File: config.mk
export PLATFORM = asap7
export DESIGN_NAME = abu_fetch_decode
export DESIGN_NICKNAME = d
export VERILOG_FILES = /design/src/rtl/abu_fetch_decode.sv
export SDC_FILE = /design/constraint.sdc
export NUM_CORES = 1
export LEC_CHECK = 0
export ABC_AREA = 1
export ABC_CLOCK_PERIOD_IN_PS = 200
export BUFFER_PORTS_ARGS = -buffer_cell BUFx2_ASAP7_75t_R
export CAP_MARGIN = 20
export CORE_ASPECT_RATIO = 0.7
export CORE_MARGIN = 0.75
export CORE_UTILIZATION = 47
export CORNER = BC
export DETAILED_ROUTE_END_ITERATION = 8
export MAX_ROUTING_LAYER = M5
export PLACE_DENSITY = 0.79
export SETUP_SLACK_MARGIN = 2.0
export SLEW_MARGIN = 20
export SYNTH_ARGS = -nofsm -noshare
export SYNTH_HDL_FRONTEND = slang
export SYNTH_SLANG_ARGS = --single-unit
File: constraint.sdc
# times in ps, capacitances in fF
create_clock -name iClk -period 200 [get_ports iClk]
set_clock_uncertainty 20 [all_clocks]
set_input_delay 40 -clock iClk [delete_from_list [all_inputs] [get_ports iClk]]
set_output_delay 40 -clock iClk [all_outputs]
set_load 10 [all_outputs]
File: src/rtl/abu_fetch_decode.sv
// rtl/abu_fetch_decode.sv - instruction fetch and compact-word decode for the branch-mode ABU
// Owns stall hold/replay, halt, sticky illegal-opcode flag and the stall-group select scan chain.
module abu_fetch_decode #(
   parameter int IM_ADDR_WIDTH    = 16,
   parameter int I_WIDTH          = 12,
   parameter int I_DECODED_WIDTH  = 16,
   parameter int NUM_STALL_GROUPS = 1
) (
   input  logic                        iClk,
   input  logic                        iReset,
   input  logic [IM_ADDR_WIDTH-1:0]    iPC,
   input  logic                        iHalted,
   input  logic [NUM_STALL_GROUPS-1:0] iStall,
   input  logic                        iConfigEnable,
   input  logic                        iConfigDataIn,
   output logic                        oConfigDataOut,
   output logic                        oIMemReq,
   output logic [IM_ADDR_WIDTH-1:0]    oIMemAddr,
   input  logic [I_WIDTH-1:0]          iIMemData,
   output logic [I_DECODED_WIDTH-1:0]  oDecodedInstruction,
   output logic                        oValid,
   output logic                        oHalted,
   output logic                        oIllegal,
   output logic [15:0]                 oStallCycles
);

   localparam int SGW        = (NUM_STALL_GROUPS > 1) ? $clog2(NUM_STALL_GROUPS) : 1;
   localparam int STALL_PADW = 1 << SGW;

   typedef enum logic [2:0] {
      ST_START,
      ST_FETCH,
      ST_STALL,
      ST_REPLAY,
      ST_HALTED
   } state_t;

   state_t            state_q, state_d;
   logic [13:0]       hold_q, hold_d;
   logic [15:0]       stall_cnt_q, stall_cnt_d;
   logic              illegal_q, illegal_d;
   logic [SGW-1:0]    cfg_q, cfg_d;
   logic [STALL_PADW-1:0] stall_pad;
   logic              stall_sel;
   logic              fetch_illegal;
   logic [13:0]       fetch_dec;
   logic [13:0]       out_dec;
   logic              req;

   // Decoded bit order: regA, immAddr, absRel, jump, brCond, accSigned, acc, rdImm, wrImm, dest, srcB[1:0], srcA[1:0]
   function automatic logic [13:0] decode(input logic [11:0] w);
      logic [3:0]  op;
      logic [5:0]  f;
      logic [13:0] d;
      op = w[11:8];
      f  = w[5:0];
      d  = '0;
      if (op inside {4'd1, 4'd2, 4'd3, 4'd8, 4'd9, 4'd10, 4'd11}) begin
         d[13]   = f[3];
         d[4]    = f[2];
         d[3:2]  = f[1:0];
         d[1:0]  = w[7:6];
      end else if (op inside {[4'd4:4'd7], 4'd12}) begin
         d[12]   = 1'b1;
         d[7:2]  = (op == 4'd12) ? 6'd0 : f;
         d[1:0]  = w[7:6];
      end
      case (op)
         4'd1: begin
            d[7] = 1'b1;
            d[8] = f[4];
         end
         4'd2:                d[5]     = 1'b1;
         4'd3:                d[6]     = 1'b1;
         4'd4, 4'd8:          d[10]    = 1'b1;
         4'd5, 4'd9, 4'd12:   d[11:10] = 2'b11;
         4'd6, 4'd10:         d[9]     = 1'b1;
         4'd7, 4'd11: begin
            d[11] = 1'b1;
            d[9]  = 1'b1;
         end
         default: ;
      endcase
      return d;
   endfunction

   assign fetch_illegal = (iIMemData[11:8] >= 4'd13);
   assign fetch_dec     = fetch_illegal ? 14'd0 : decode(iIMemData[11:0]);

   // Pad the stall vector to a power of two so any select value indexes a defined bit.
   assign stall_pad = STALL_PADW'(iStall);
   assign stall_sel = stall_pad[cfg_q];

   generate
      if (SGW == 1) begin : g_cfg1
         assign cfg_d = iConfigDataIn;
      end else begin : g_cfgn
         assign cfg_d = {iConfigDataIn, cfg_q[SGW-1:1]};
      end
   endgenerate

   // Configuration survives iReset; it only moves when scanned.
   always_ff @(posedge iClk) begin
      if (iConfigEnable) cfg_q <= cfg_d;
   end
   assign oConfigDataOut = cfg_q[0];

   always_ff @(posedge iClk or negedge iReset) begin
      if (!iReset) begin
         state_q     <= ST_START;
         hold_q      <= '0;
         stall_cnt_q <= '0;
         illegal_q   <= 1'b0;
      end else begin
         state_q     <= state_d;
         hold_q      <= hold_d;
         stall_cnt_q <= stall_cnt_d;
         illegal_q   <= illegal_d;
      end
   end

   always_comb begin
      state_d = state_q;
      case (state_q)
         ST_START:  state_d = ST_FETCH;
         ST_FETCH: begin
            if (iHalted)        state_d = ST_HALTED;
            else if (stall_sel) state_d = ST_STALL;
         end
         ST_STALL: begin
            if (iHalted)         state_d = ST_HALTED;
            else if (!stall_sel) state_d = ST_REPLAY;
         end
         ST_REPLAY: state_d = stall_sel ? ST_STALL : ST_FETCH;
         ST_HALTED: state_d = ST_HALTED;
         default:   state_d = ST_START;
      endcase
   end

   always_comb begin
      hold_d      = hold_q;
      stall_cnt_d = stall_cnt_q;
      illegal_d   = illegal_q;
      if (state_q == ST_FETCH) begin
         hold_d = fetch_dec;
         if (fetch_illegal) illegal_d = 1'b1;
      end
      if ((state_q == ST_STALL) && (stall_cnt_q != 16'hFFFF)) begin
         stall_cnt_d = stall_cnt_q + 16'd1;
      end
   end

   always_comb begin
      req     = 1'b0;
      out_dec = '0;
      oValid  = 1'b0;
      oHalted = 1'b0;
      case (state_q)
         ST_START:  req = 1'b1;
         ST_FETCH: begin
            req     = 1'b1;
            out_dec = fetch_dec;
            oValid  = !fetch_illegal;
         end
         ST_STALL:  out_dec = hold_q;
         ST_REPLAY: req = 1'b1;
         ST_HALTED: oHalted = 1'b1;
         default: ;
      endcase
   end

   // START is the reset state, so the request is masked while reset is held.
   assign oIMemReq            = req & iReset;
   assign oIMemAddr           = iPC;
   assign oDecodedInstruction = I_DECODED_WIDTH'(out_dec);
   assign oIllegal            = illegal_q;
   assign oStallCycles        = stall_cnt_q;

endmodule
; Word-level counts from Yosys, hierarchy flattened
; Cells that the tools add are included.
[word_totals]
output_inout_bits = 53
inputBits = 34
wordCells = 68
reg_bits = 35
[op_classes]
n_mux = 26
n_addsub = 1
n_reduce_logical = 12
n_eq_ne = 19
n_bitwise = 1
magnitude_cmp = 4
[op_table]
columns = operator, count
row1 = $pmux W14 S2, 1
row2 = $eq A4 B4 Y1 const B, 5
row3 = $add A16 B1 Y16 const B, 1
row4 = $eq A4 B3 Y1 const B, 4
row5 = $ne A16 B16 Y1 const B, 1
row6 = $mux W3, 5
row7 = $pmux W3 S5, 1
row8 = $mux W14, 1
row9 = $mux W1, 13
row10 = $reduce_or A5 Y1, 2
row11 = $eq A4 B2 Y1 const B, 2
row12 = $mux W8, 1
row13 = $reduce_bool A7 Y1, 1
row14 = $eq A3 B2 Y1 const B, 2
row15 = $mux W6, 1
row16 = $ne A3 B3 Y1 const B, 2
row17 = $mux W5, 1
row18 = $eq A4 B1 Y1 const B, 1
row19 = $ge A4 B3 Y1 const B, 1
row20 = $ge A4 B4 Y1 const B, 1
row21 = $le A4 B3 Y1 const B, 1
row22 = $mux W2, 2
row23 = $reduce_and A2 Y1, 2
row24 = $reduce_or A4 Y1, 1
row25 = 9 further kinds, 10

; Logic depth before layout (Yosys ltp)
; Gate-level depths: netlist (run 1).
[logic_depth]
word_depth = 8
mapped_depth = 7
ltp_nobuf = 7

; Least setup slack after synthesis (run 1)
; OpenSTA, ideal clock, no wires.
[synth_timing]
path_type = register -> output
from = register state_q[0]
to = output oDecodedInstruction[10]
t_arrival_ps = 175.6
setup_slack_ps = -35.6
path_buffers = 2
path_stages_with_launch = 7
required_time_ps = 140.0
path_cell_list = DFFASRHQNx1 > INVx2 > AND3x1 > BUFx3 > BUFx6f > AND3x1 > AO21x1
[synth_via]
elab_chain_cells = 2
elab_cells_between_ends = 3
cone_classes = 2 x eq/ne / 1 x mux
[synth_rtl]
columns = item, line_no
row1 = start: declaration, 38  ; state_t state_q, state_d;
row2 = start signal: assignment, 115  ; state_q <= state_d;
row3 = $eq A3 B2 Y1 / $eq A3 B1 Y1 (equally long branches), 158  ; case (state_q)
row4 = $pmux W14 S2 *, 158
row5 = end: declaration, 20  ; output logic [I_DECODED_WIDTH-1:0] oDecodedInstruction,
; Mark *: on every way between the ends. The rest lies on a longest branch, timed or not.

; Worst setup path after layout (run 1)
[layout_timing]
from = register state_q[1]
to = output oDecodedInstruction[9]
; The elaborated chain is that of the path after synthesis.

==> impl_results.md, run 1 <==
* Worst r2r path cells at 9
* Simple-gate share of the synthesized area at 0.238
* # DRC at 0
* Final Max Slew Viols at 0
* CTS clock-pin slew for the worst setup and hold paths at 26 ps
* Non-Filler Instances at 428
* R2R Path End: oStallCycles[11]$_DFFE_PN0P_
* Hold slack at 2.23 ps
* Reg area at 13.2 um2
* Skew-Pair Late Insertion Delay at about 39 ps
* RSZ-0062 raised after global routing: yes
* Max Cap Viol at 0
* Drt via density at 5.96
* Fin crit period at 252 ps
* Gr usage total at 0.115
* TritonCTS clock tree: done
* Cell area after synthesis at 32.8 um2
* Maximum clock rate at 3970 MHz
* FP Rows at 25
* Total I/O pin count at 87
* Ant. Diodes at 0
* Top cell by count, worst path: BUFx6f
* Post-synthesis sequential area ratio at 0.402
* Clock Tree Buf Depth at 2
* Switching Power at 0.748 mW
* Syn_area_per_cell at 0.136 um2
* Hold depth at 4
* Worst VDD drop at 8950 uV
* Vias in the first global route at 2,459
* Data required, critical path at 140 ps
* Crit Path Category: register to output pin
* Commonest non-fill, non-tap cells in the layout: BUFx3 (53), BUFx2 (34), DFFASRHQNx1 (34), TIEHIx1 (34), BUFx6f (33)
* Final WS setup at -52.2 ps
* Share of layout cells above drive strength 1 at 0.492
* Reg2reg start: state_q[1]$_DFFE_PN0P_
* Detailed Route WL at 683 um
* First-pass GRT wire length at roughly 1100 um
* Int Power at 0.902 mW
* Number of buffers and inverters on the critical path at 4
* Hold Crit Start: iHalted
* Static Leak at 29.1 nW
* H-tree levels at 2
* Vias post-DR at between 2k and 3k
* M2 WL at 277 um
* Clock sinks at 35
* Most common cell after layout, fill and taps aside: BUFx3
* Family with the most delay on the worst path: buffers and inverters
* Wire length on M4 at 53 um
* Peak per-stage delay on the critical path at 49 ps
* Cell at the slowest stage of the critical path: DFFASRHQNx1
* Fillers at 326
* M3 WL at 325 um
* Crit start category: register
* Area Overhead vs Synth at 45.1%
* Comb pwr share at 0.676
* Largest family of logic cells by synthesized area: simple AND/OR/NAND/NOR gates
* Status: complete, but fails checks
* DP Cell Count at 395
* Max_slew headroom at 0.699
* Die Area at slightly below 100 um2
* Critical Path End Type: output pin
* Clock power frac at 0.106
* Routed Antenna Nets at 0
* Core Footprint at ~67 um2
* Switching share of power at 0.453
* Failing checks: setup timing
* Pwr dens at 34,700 nW/um2
* Ys Warns at 1
* Die H at 8.49 um
* DRT Pass-1 Iters at 3
* Final setup violating endpoints at 33
* Worst Hold Endpoint: state_q[1]$_DFFE_PN0P_
* Buffers added on ports at 52
* Setup TNS at -926 ps
* Final Wtd Congestion at 0.544
* Synthesized instance count at 242
* WL per Instance at roughly 1.6 um
* Least-Margin Pin Slew at roughly 96 ps
* Worst-path cell chain: BUFx3 -> INVx2 -> AND3x4 -> BUFx6f -> AO21x2 -> BUFx6f
* Synth Register Bits at 35
* CTS buffer count at 5
* Largest net degree at the start of global routing at 35
* Compound-Gate Fraction of Synth Area at 0.214
* Crit-path max FO at 6
* Crit share post-route at 1.26
* Synth unique cells at 29
* Initial core utilization at 0.489
* Worst hold path class: primary input to register
* Final #Nets at ~410
* Multi-input gate area at 16.7 um2
* Xor/xnor share of the synthesized area at 0.0307
* Post-synthesis adder-cell area fraction at 0
* Final Hold Viols at 0
* Sequential Power Share at 0.218
* Arr. time, crit path at roughly 190 ps
* Root Buffer: BUFx2
* Die W at 11.5 um
* Iter 0 DRT Violations at 36
* R2R setup slack at -12 ps
* Total grt overflow at 0
* Dpl hpwl at slightly above 500 um
-- flip-flops by register name (all words and copies together) (netlist names) --
register / flops
state_q: 3
oStallCycles: 16
oIllegal: 1
oConfigDataOut: 1
hold_q: 14
-- power groups by stage --
stage	Sequential (mW)	Combinational (mW)	Clock, mW
4_1_cts	0.359	1.05	0.173
3_5_place_dp	0.365	0.864	0
2_1_floorplan	0.370	0.634	0
3_3_place_gp	0.364	0.854	0
6_report	0.360	1.12	0.174
5_1_grt	0.364	1.15	0.183
-- synthesized netlist by cell type, drive strengths merged --
master / count / area share
BUF: 25 / 0.061
AOI22: 1 / 0.0044
OAI22: 10 / 0.044
OR4: 1 / 0.0031
AND4: 2 / 0.0062
OA211: 1 / 0.0036
NOR3: 2 / 0.0098
OAI21: 15 / 0.053
AND3: 15 / 0.044
TIELO: 1 / 0.0013
OA21: 4 / 0.012
AND2: 9 / 0.024
INV: 36 / 0.052
XOR2: 6 / 0.031
NOR2: 28 / 0.092
AO21: 16 / 0.043
DFFHQN: 1 / 0.0089
NAND2: 17 / 0.049
DFFASRHQN: 34 / 0.39
AOI21: 15 / 0.053
NAND3: 2 / 0.0098
TIEHI: 1 / 0.0013
-- logic make-up after synthesis --
kind of cell,count (synthesis)
other,2
DFF,35
and+or+nand+nor,76
buffers and inverters,61
AOI/OAI and AO/OA,62
xor gates and xnor gates,6
-- worst max path at each step --
stage / start / endpoint / slack (ps) / depth (start not counted)
after floorplan: state_q[0]$_DFFE_PN0P_ / oDecodedInstruction[10] / -24 / 6
after global routing: state_q[0]$_DFFE_PN0P_ / oDecodedInstruction[3] / -59 / 7
final: state_q[1]$_DFFE_PN0P_ / oDecodedInstruction[9] / -52 / 6
after detailed placement: iIMemData[9] / oDecodedInstruction[1] / -23 / 7
after CTS: state_q[0]$_DFFE_PN0P_ / oDecodedInstruction[1] / -51 / 7
after global placement: iIMemData[9] / oDecodedInstruction[1] / -21 / 7
-- layout make-up --
cell class,instances,share of cell area
multi-input cells,144,0.350
flip-flops and latches,35,0.277
repair buffers,118,0.251
inverters,36,0.0398
tie cells,36,0.0331
well taps,50,0.0306
clock buffers,7,0.0141
repair inverters,1,0.00214
clock inverters,1,0.00184
-- through the flow --
stage               setup WS (ps)  power (mW)  cell area (um2)   util
global placement            -21.1        1.22             41.8  0.623
global route                -59.5        1.70             47.6  0.710
finish                      -52.2        1.65             47.6  0.710
CTS                         -50.9        1.58             46.1  0.687
detailed placement          -23.2        1.23             41.8  0.623
floorplan                   -24.3        1.00             34.6      -
-- tightest hold or removal path, cell delays in order --
cell and delay (ps):
BUFx2 12, INVx1 9, AOI21x1 9, AOI21x1 6
-- repair_timing --
action | CTS | global route
cloned | 3 | 0
endpoints found under the setup margin | 36 | 46
setup buffers | 11 | 12
pin swaps | 10 | 14
gates resized for setup | 85 | 26
endpoints found under the hold margin | 1 | 7
hold buffers | 2 | 1
-- metal layers --
layer | vias to the layer above | share of wire | GRT usage
M1 | 992 | - | -
M2 | 1368 | 0.41 | 0.205
M7 | - | 0 | -
M6 | 0 | 0 | -
M4 | 60 | 0.078 | 0.0296
M3 | 130 | 0.48 | 0.172
M5 | 0 | 0.040 | 0.0255
Power figures use the tool's default switching activity.
==> run 2, diff against run 1 <==
--- a/config.mk
+++ b/config.mk
@@ -7,15 +7,15 @@
 export LEC_CHECK = 0
 export ABC_AREA = 1
 export ABC_CLOCK_PERIOD_IN_PS = 200
-export BUFFER_PORTS_ARGS = -buffer_cell BUFx2_ASAP7_75t_R
 export CAP_MARGIN = 20
 export CORE_ASPECT_RATIO = 0.7
 export CORE_MARGIN = 0.75
-export CORE_UTILIZATION = 47
+export CORE_UTILIZATION = 57
 export CORNER = BC
 export DETAILED_ROUTE_END_ITERATION = 8
+export DONT_BUFFER_PORTS = 1
 export MAX_ROUTING_LAYER = M5
-export PLACE_DENSITY = 0.79
+export PLACE_DENSITY = 0.78
 export SETUP_SLACK_MARGIN = 2.0
 export SLEW_MARGIN = 20
 export SYNTH_ARGS = -nofsm -noshare
==> impl_results.md, run 2 (synthesized netlist as in run 1, its figures left out) <==
* Fillers at 285 (-13%)
* Vias post-DR at 2,452 (-3.8%)
* Status: complete, but fails checks
* Fin crit period at 247 ps (-4.67 ps)
* Max FFs per register at 16 (unchanged)
* Non-Filler Instances at 387 (-9.6%)
* Ant. Diodes at 0 (unchanged)
* M2 WL at 231 um (-17%)
* Routed Antenna Nets at 0 (unchanged)
* Die H at 7.85 um (-7.6%)
* Final Wtd Congestion at 0.547 (+0.42%)
* WL per Instance at 1.66 um (+4.0%)
* Worst Hold Endpoint: hold_q[13]$_DFFE_PN0P_
* Crit start category: register
* Crit share post-route at 1.24 (-0.0234)
* Gr usage total at 0.133 (+0.0181)
* Iter 0 DRT Violations at 26 (-28%)
* Reg area at 13.2 um2 (unchanged)
* Vias in the first global route at 2,321 (-5.6%)
* Wire length on M4 at 78 um (+47%)
* Final setup violating endpoints at 33 (unchanged)
* Crit Path Category: register to output pin
* Peak per-stage delay on the critical path at 49 ps (about the same)
* Worst-path cell chain: INVx2 -> AND3x4 -> BUFx12f -> AND3x1 -> AO21x2
* Total grt overflow at 0 (unchanged)
* Worst r2r path cells at 9 (unchanged)
* Max_slew headroom at 0.662 (-0.0368)
* Root Buffer: BUFx2
* Skew-Pair Late Insertion Delay at 39 ps (about the same)
* Data required, critical path at 140 ps (about the same)
* Core Footprint at 56.0 um2 (-16%)
* Most common cell after layout, fill and taps aside: BUFx3
* # DRC at 0 (unchanged)
* Share of layout cells above drive strength 1 at 0.428 (-0.0639)
* Clock Tree Buf Depth at 2 (unchanged)
* Clock sinks at 35 (unchanged)
* Hold depth at 3 (-1)
* Setup TNS at -809 ps (+118 ps)
* Area Overhead vs Synth at 32.2%
* Failing checks: setup timing
* Die Area at 82.9 um2 (-15%)
* Drt via density at 6.34 (+6.3%)
* Reg2reg start: state_q[1]$_DFFE_PN0P_
* Crit-path max FO at 9 (+3)
* Cell at the slowest stage of the critical path: DFFASRHQNx1
* Final Max Slew Viols at 0 (unchanged)
* Commonest non-fill, non-tap cells in the layout: BUFx3 (42), DFFASRHQNx1 (34), TIEHIx1 (34), BUFx2 (23)
* Highest Signal Layer: M5
* Arr. time, crit path at 187 ps (-5 ps)
* Static Leak at 25.0 nW (-14%)
* DP Cell Count at 351 (-11%)
* Number of buffers and inverters on the critical path at 2 (-2)
* Critical path depth at 5 (-1)
* Detailed Route WL at 642 um (-6.0%)
* Final WS setup at -47.5 ps (+4.67 ps)
* R2R Path End: oStallCycles[4]$_DFFE_PN0P_
* Dpl hpwl at 470 um (-7.2%)
* DRT Pass-1 Iters at 3 (unchanged)
* CTS buffer count at 5 (unchanged)
* First-pass GRT wire length at 1050 um (-4.8%)
* FP Rows at 23 (-8.0%)
* RSZ-0062 raised after global routing: yes
* Total I/O pin count at 87 (unchanged)
* Final Hold Viols at 0 (unchanged)
* Buffers added on ports at 0 (-100%)
* Hold Crit Start: iIMemData[3]
* Largest net degree at the start of global routing at 35 (unchanged)
* Multi-input gate area at 16.3 um2 (-2.1%)
* Final #Nets at 374 (-9.0%)
* Critical Path End Type: output pin
* Die W at 10.6 um (-8.0%)
* Worst VDD drop at 10,800 uV (+21%)
* M3 WL at 303 um (-6.8%)
* Max Cap Viol at 0 (unchanged)
* Family with the most delay on the worst path: flip-flops
* Maximum clock rate at 4040 MHz (+1.9%)
* R2R setup slack at -11 ps (about the same)
* Worst hold path class: primary input to register
* Initial core utilization at 0.586 (+0.0967)
* Pwr dens at 34,400 nW/um2 (-0.86%)
* TritonCTS clock tree: done
* Least-Margin Pin Slew at 108 ps (+11.8 ps)
* Hold slack at 2.44 ps (+0.210 ps)
* CTS clock-pin slew for the worst setup and hold paths at 28 ps (+2 ps)
* H-tree levels at 2 (unchanged)
## run 2: routing by layer
metal / up-vias / GRT usage
M3: 169 / 0.200
M4: 67 / 0.0501
M7: - / -
M1: 915 / -
M6: 0 / -
M5: 0 / 0.0280
M2: 1301 / 0.224
## run 2: layout make-up
cell class                      instances  share of cell area
Tie cell                               36              0.0363
Clock buffer                            7              0.0155
Inverter                               36              0.0434
Clock inverter                          1             0.00202
Tap cell                               46              0.0309
Multi-Input combinational cell        144               0.376
Timing Repair Buffer                   82               0.192
Sequential cell                        35               0.304
## run 2: repair_timing
action,CTS,global route
setup buffers,6,5
resized for setup,24,9
hold endpoints to repair,49,0
hold buffers,17,0
pin swaps,13,2
cloned,1,0
endpoints found under the setup margin,35,37
## run 2: stage by stage
stage          total power, mW   util  worst slack [ps]  instance area [um2]
2_1_floorplan             1.00      -             -24.3                 34.6
3_3_place_gp              1.19  0.704             -6.03                 39.4
3_5_place_dp              1.20  0.704             -8.70                 39.4
4_1_cts                   1.47  0.765             -45.9                 42.9
5_1_grt                   1.53  0.775             -53.4                 43.4
6_report                  1.49  0.775             -47.5                 43.4
## run 2: worst max-delay path by stage
stage	from	to	slack, ps
3_5_place_dp	state_q[0]$_DFFE_PN0P_	oDecodedInstruction[7]	-9
4_1_cts	state_q[0]$_DFFE_PN0P_	oDecodedInstruction[8]	-46
5_1_grt	state_q[0]$_DFFE_PN0P_	oDecodedInstruction[13]	-53
2_1_floorplan	state_q[0]$_DFFE_PN0P_	oDecodedInstruction[10]	-24
6_report	state_q[0]$_DFFE_PN0P_	oDecodedInstruction[13]	-47
3_3_place_gp	state_q[0]$_DFFE_PN0P_	oDecodedInstruction[8]	-6
## run 2: report_power, final
part	internal (mW)	total (mW)	switching, mW
Clock	0.0771	0.173	0.0956
Combinational	0.410	0.958	0.548
Sequential	0.304	0.361	0.0566
## run 2: tightest hold or removal path, delay by kind of cell
kind / cells / cell delay [ps]
simple gates: 1 / 13
buf+inv: 1 / 10
compound gates: 1 / 14
==> run 3, diff against run 2 <==
--- a/config.mk
+++ b/config.mk
@@ -17,6 +17,7 @@
 export MAX_ROUTING_LAYER = M5
 export PLACE_DENSITY = 0.78
 export SETUP_SLACK_MARGIN = 2.0
+export SKIP_LAST_GASP = 1
 export SLEW_MARGIN = 20
 export SYNTH_ARGS = -nofsm -noshare
 export SYNTH_HDL_FRONTEND = slang
==> impl_results.md, run 3 (synthesized netlist as in run 1, its figures left out) <==
* Status: complete, but fails checks
* Failing checks: setup timing
* Vias in the first global route at 2,328 (+0.30%)
* Core Footprint at 56.0 um2 (unchanged)
* Pwr dens at 34,500 nW/um2 (+0.24%)
* WL per Instance at 1.70 um (+2.7%)
* Critical Path End Type: output pin
* H-tree levels at 2 (unchanged)
* Area Overhead vs Synth at 32.3% (about the same)
* Most common cell after layout, fill and taps aside: BUFx3
* Die W at 10.6 um (unchanged)
* Final setup violating endpoints at 33 (unchanged)
* Clock Tree Buf Depth at 2 (unchanged)
* Largest net degree at the start of global routing at 35 (unchanged)
* Die Area at 82.9 um2 (unchanged)
* Final Wtd Congestion at 0.547 (unchanged)
* Peak per-stage delay on the critical path at 49 ps (about the same)
* Worst hold path class: primary input to register
* Fin crit period at 248 ps (+0.657 ps)
* TritonCTS clock tree: done
* Drt via density at 6.34 (about the same)
* Final Max Slew Viols at 0 (unchanged)
* Total I/O pin count at 87 (unchanged)
* Dpl hpwl at 470 um (unchanged)
* First-pass GRT wire length at 1050 um (unchanged)
* FP Rows at 23 (unchanged)
* Global Route M3 Usage at 0.199 (-0.00119)
* Setup TNS at -843 ps (-34.1 ps)
* Fillers at 282 (-1.1%)
* Data required, critical path at 140 ps (about the same)
* Gr usage total at 0.133 (-0.000233)
* Final Hold Viols at 0 (unchanged)
* RSZ-0062 raised after global routing: yes
* Reg2reg start: state_q[1]$_DFFE_PN0P_
* Vias post-DR at 2,466 (+0.57%)
* Final Util at 0.775 (about the same)
* Iter 0 DRT Violations at 37 (+42%)
* Routed Antenna Nets at 0 (unchanged)
* Static Leak at 24.9 nW (-0.44%)
* Crit-path max FO at 9 (unchanged)
* Worst r2r path cells at 9 (unchanged)
* Die H at 7.85 um (unchanged)
* Worst-path cell chain: INVx2 -> AND3x4 -> BUFx12f -> AND3x1 -> AO21x2
* Reg area at 13.2 um2 (unchanged)
* M4 global-route usage at 0.0501 (unchanged)
* Cell at the slowest stage of the critical path: DFFASRHQNx1
* Least-Margin Pin Slew at 108 ps (-0.547 ps)
* M2 Use GR at 0.224 (-0.000460)
* Family with the most delay on the worst path: flip-flops
* Crit Path Category: register to output pin
* Detailed Route WL at 663 um (+3.3%)
* Clock sinks at 35 (unchanged)
* Initial core utilization at 0.586 (unchanged)
* R2R setup slack at -13 ps (-2 ps)
* Max FFs per register at 16 (unchanged)
* Max_slew headroom at 0.664 (+0.00171)
* Number of buffers and inverters on the critical path at 2 (unchanged)
* CTS clock-pin slew for the worst setup and hold paths at 27 ps (about the same)
* Crit share post-route at 1.24 (+0.00328)
* DRT Pass-1 Iters at 3 (unchanged)
* Commonest non-fill, non-tap cells in the layout: BUFx3 (45), DFFASRHQNx1 (34), TIEHIx1 (34), BUFx2 (23), INVx1 (20)
* Crit start category: register
* Maximum clock rate at 4030 MHz (-0.26%)
* Worst VDD drop at 11,200 uV (+2.9%)
* Skew-Pair Late Insertion Delay at 39 ps (about the same)
* R2R Path End: oStallCycles[7]$_DFFE_PN0P_
* Share of layout cells above drive strength 1 at 0.431 (+0.00333)
* GRT busiest layer: M2
* Root Buffer: BUFx2
* Worst Hold Endpoint: hold_q[8]$_DFFE_PN0P_
* Hold Crit Start: iIMemData[4]
* Max Cap Viol at 0 (unchanged)
* Hold depth at 3 (unchanged)
* # DRC at 0 (unchanged)
* Multi-input gate area at 16.3 um2 (unchanged)
* Ant. Diodes at 0 (unchanged)
* Final WS setup at -48.1 ps (-0.657 ps)
* Buffers added on ports at 0 (unchanged)
* Final #Nets at 376 (+0.53%)
* CTS buffer count at 5 (unchanged)
* Total grt overflow at 0 (unchanged)
* Arr. time, crit path at 188 ps (about the same)
-- run 3: area by class of cell --
| type | count | area share |
|---|---|---|
| Tie cell | 36 | 0.0363 |
| Clock inverter | 1 | 0.00202 |
| Inverter | 36 | 0.0433 |
| Sequential cell | 35 | 0.304 |
| Clock buffer | 7 | 0.0155 |
| Timing Repair inverter | 1 | 0.00202 |
| Tap cell | 46 | 0.0309 |
| Multi-Input combinational cell | 144 | 0.376 |
| Timing Repair Buffer | 83 | 0.190 |
-- run 3: through the flow --
stage | instance area [um2] | hold WS [ps] | cells | setup WS, ps | power, mW
after floorplan | 34.6 | 3.10 | 276 | -24.3 | 1.00
after global placement | 39.4 | 3.72 | 351 | -6.03 | 1.19
after detailed placement | 39.4 | 3.75 | 351 | -8.70 | 1.20
after CTS | 42.8 | 1.60 | 383 | -45.9 | 1.47
after global routing | 43.4 | 0.271 | 389 | -53.8 | 1.54
final | 43.4 | 2.46 | 389 | -48.1 | 1.50
-- run 3: routing by layer --
layer  part of all wire  vias up  routed length, um
M3                 0.48      171                320
M1                    -      919                  -
M2                 0.35     1310                230
M5                0.048        0                 32
M6                    0        0                  0
M7                    0        -                  0
M4                 0.12       66                 81
-- run 3: repair_timing --
action	4_1_cts	5_1_grt
hold buffers	17	0
endpoints found under the hold margin	49	0
gates resized for setup	21	8
setup endpoints to repair	35	37
setup buffers	6	6
pin swaps	12	4
cloned	1	1
-- run 3: worst max-delay path by stage --
stage	startpoint	endpoint	slack [ps]	cells past startpoint
after detailed placement	state_q[0]$_DFFE_PN0P_	oDecodedInstruction[7]	-9	6
after CTS	state_q[0]$_DFFE_PN0P_	oDecodedInstruction[8]	-46	5
after global routing	state_q[0]$_DFFE_PN0P_	oDecodedInstruction[13]	-54	5
after global placement	state_q[0]$_DFFE_PN0P_	oDecodedInstruction[8]	-6	5
after floorplan	state_q[0]$_DFFE_PN0P_	oDecodedInstruction[10]	-24	6
final	state_q[0]$_DFFE_PN0P_	oDecodedInstruction[13]	-48	5
-- run 3: where the power goes --
part	total [mW]	switching [mW]	leakage, nW	internal, mW
Sequential	0.361	0.0568	3.78	0.304
Clock	0.173	0.0955	0.554	0.0771
Combinational	0.963	0.552	20.5	0.411
-- run 3: worst min-delay path: stages --
cell and delay [ps]:
BUFx2 11, AND3x1 13, AO21x1 13
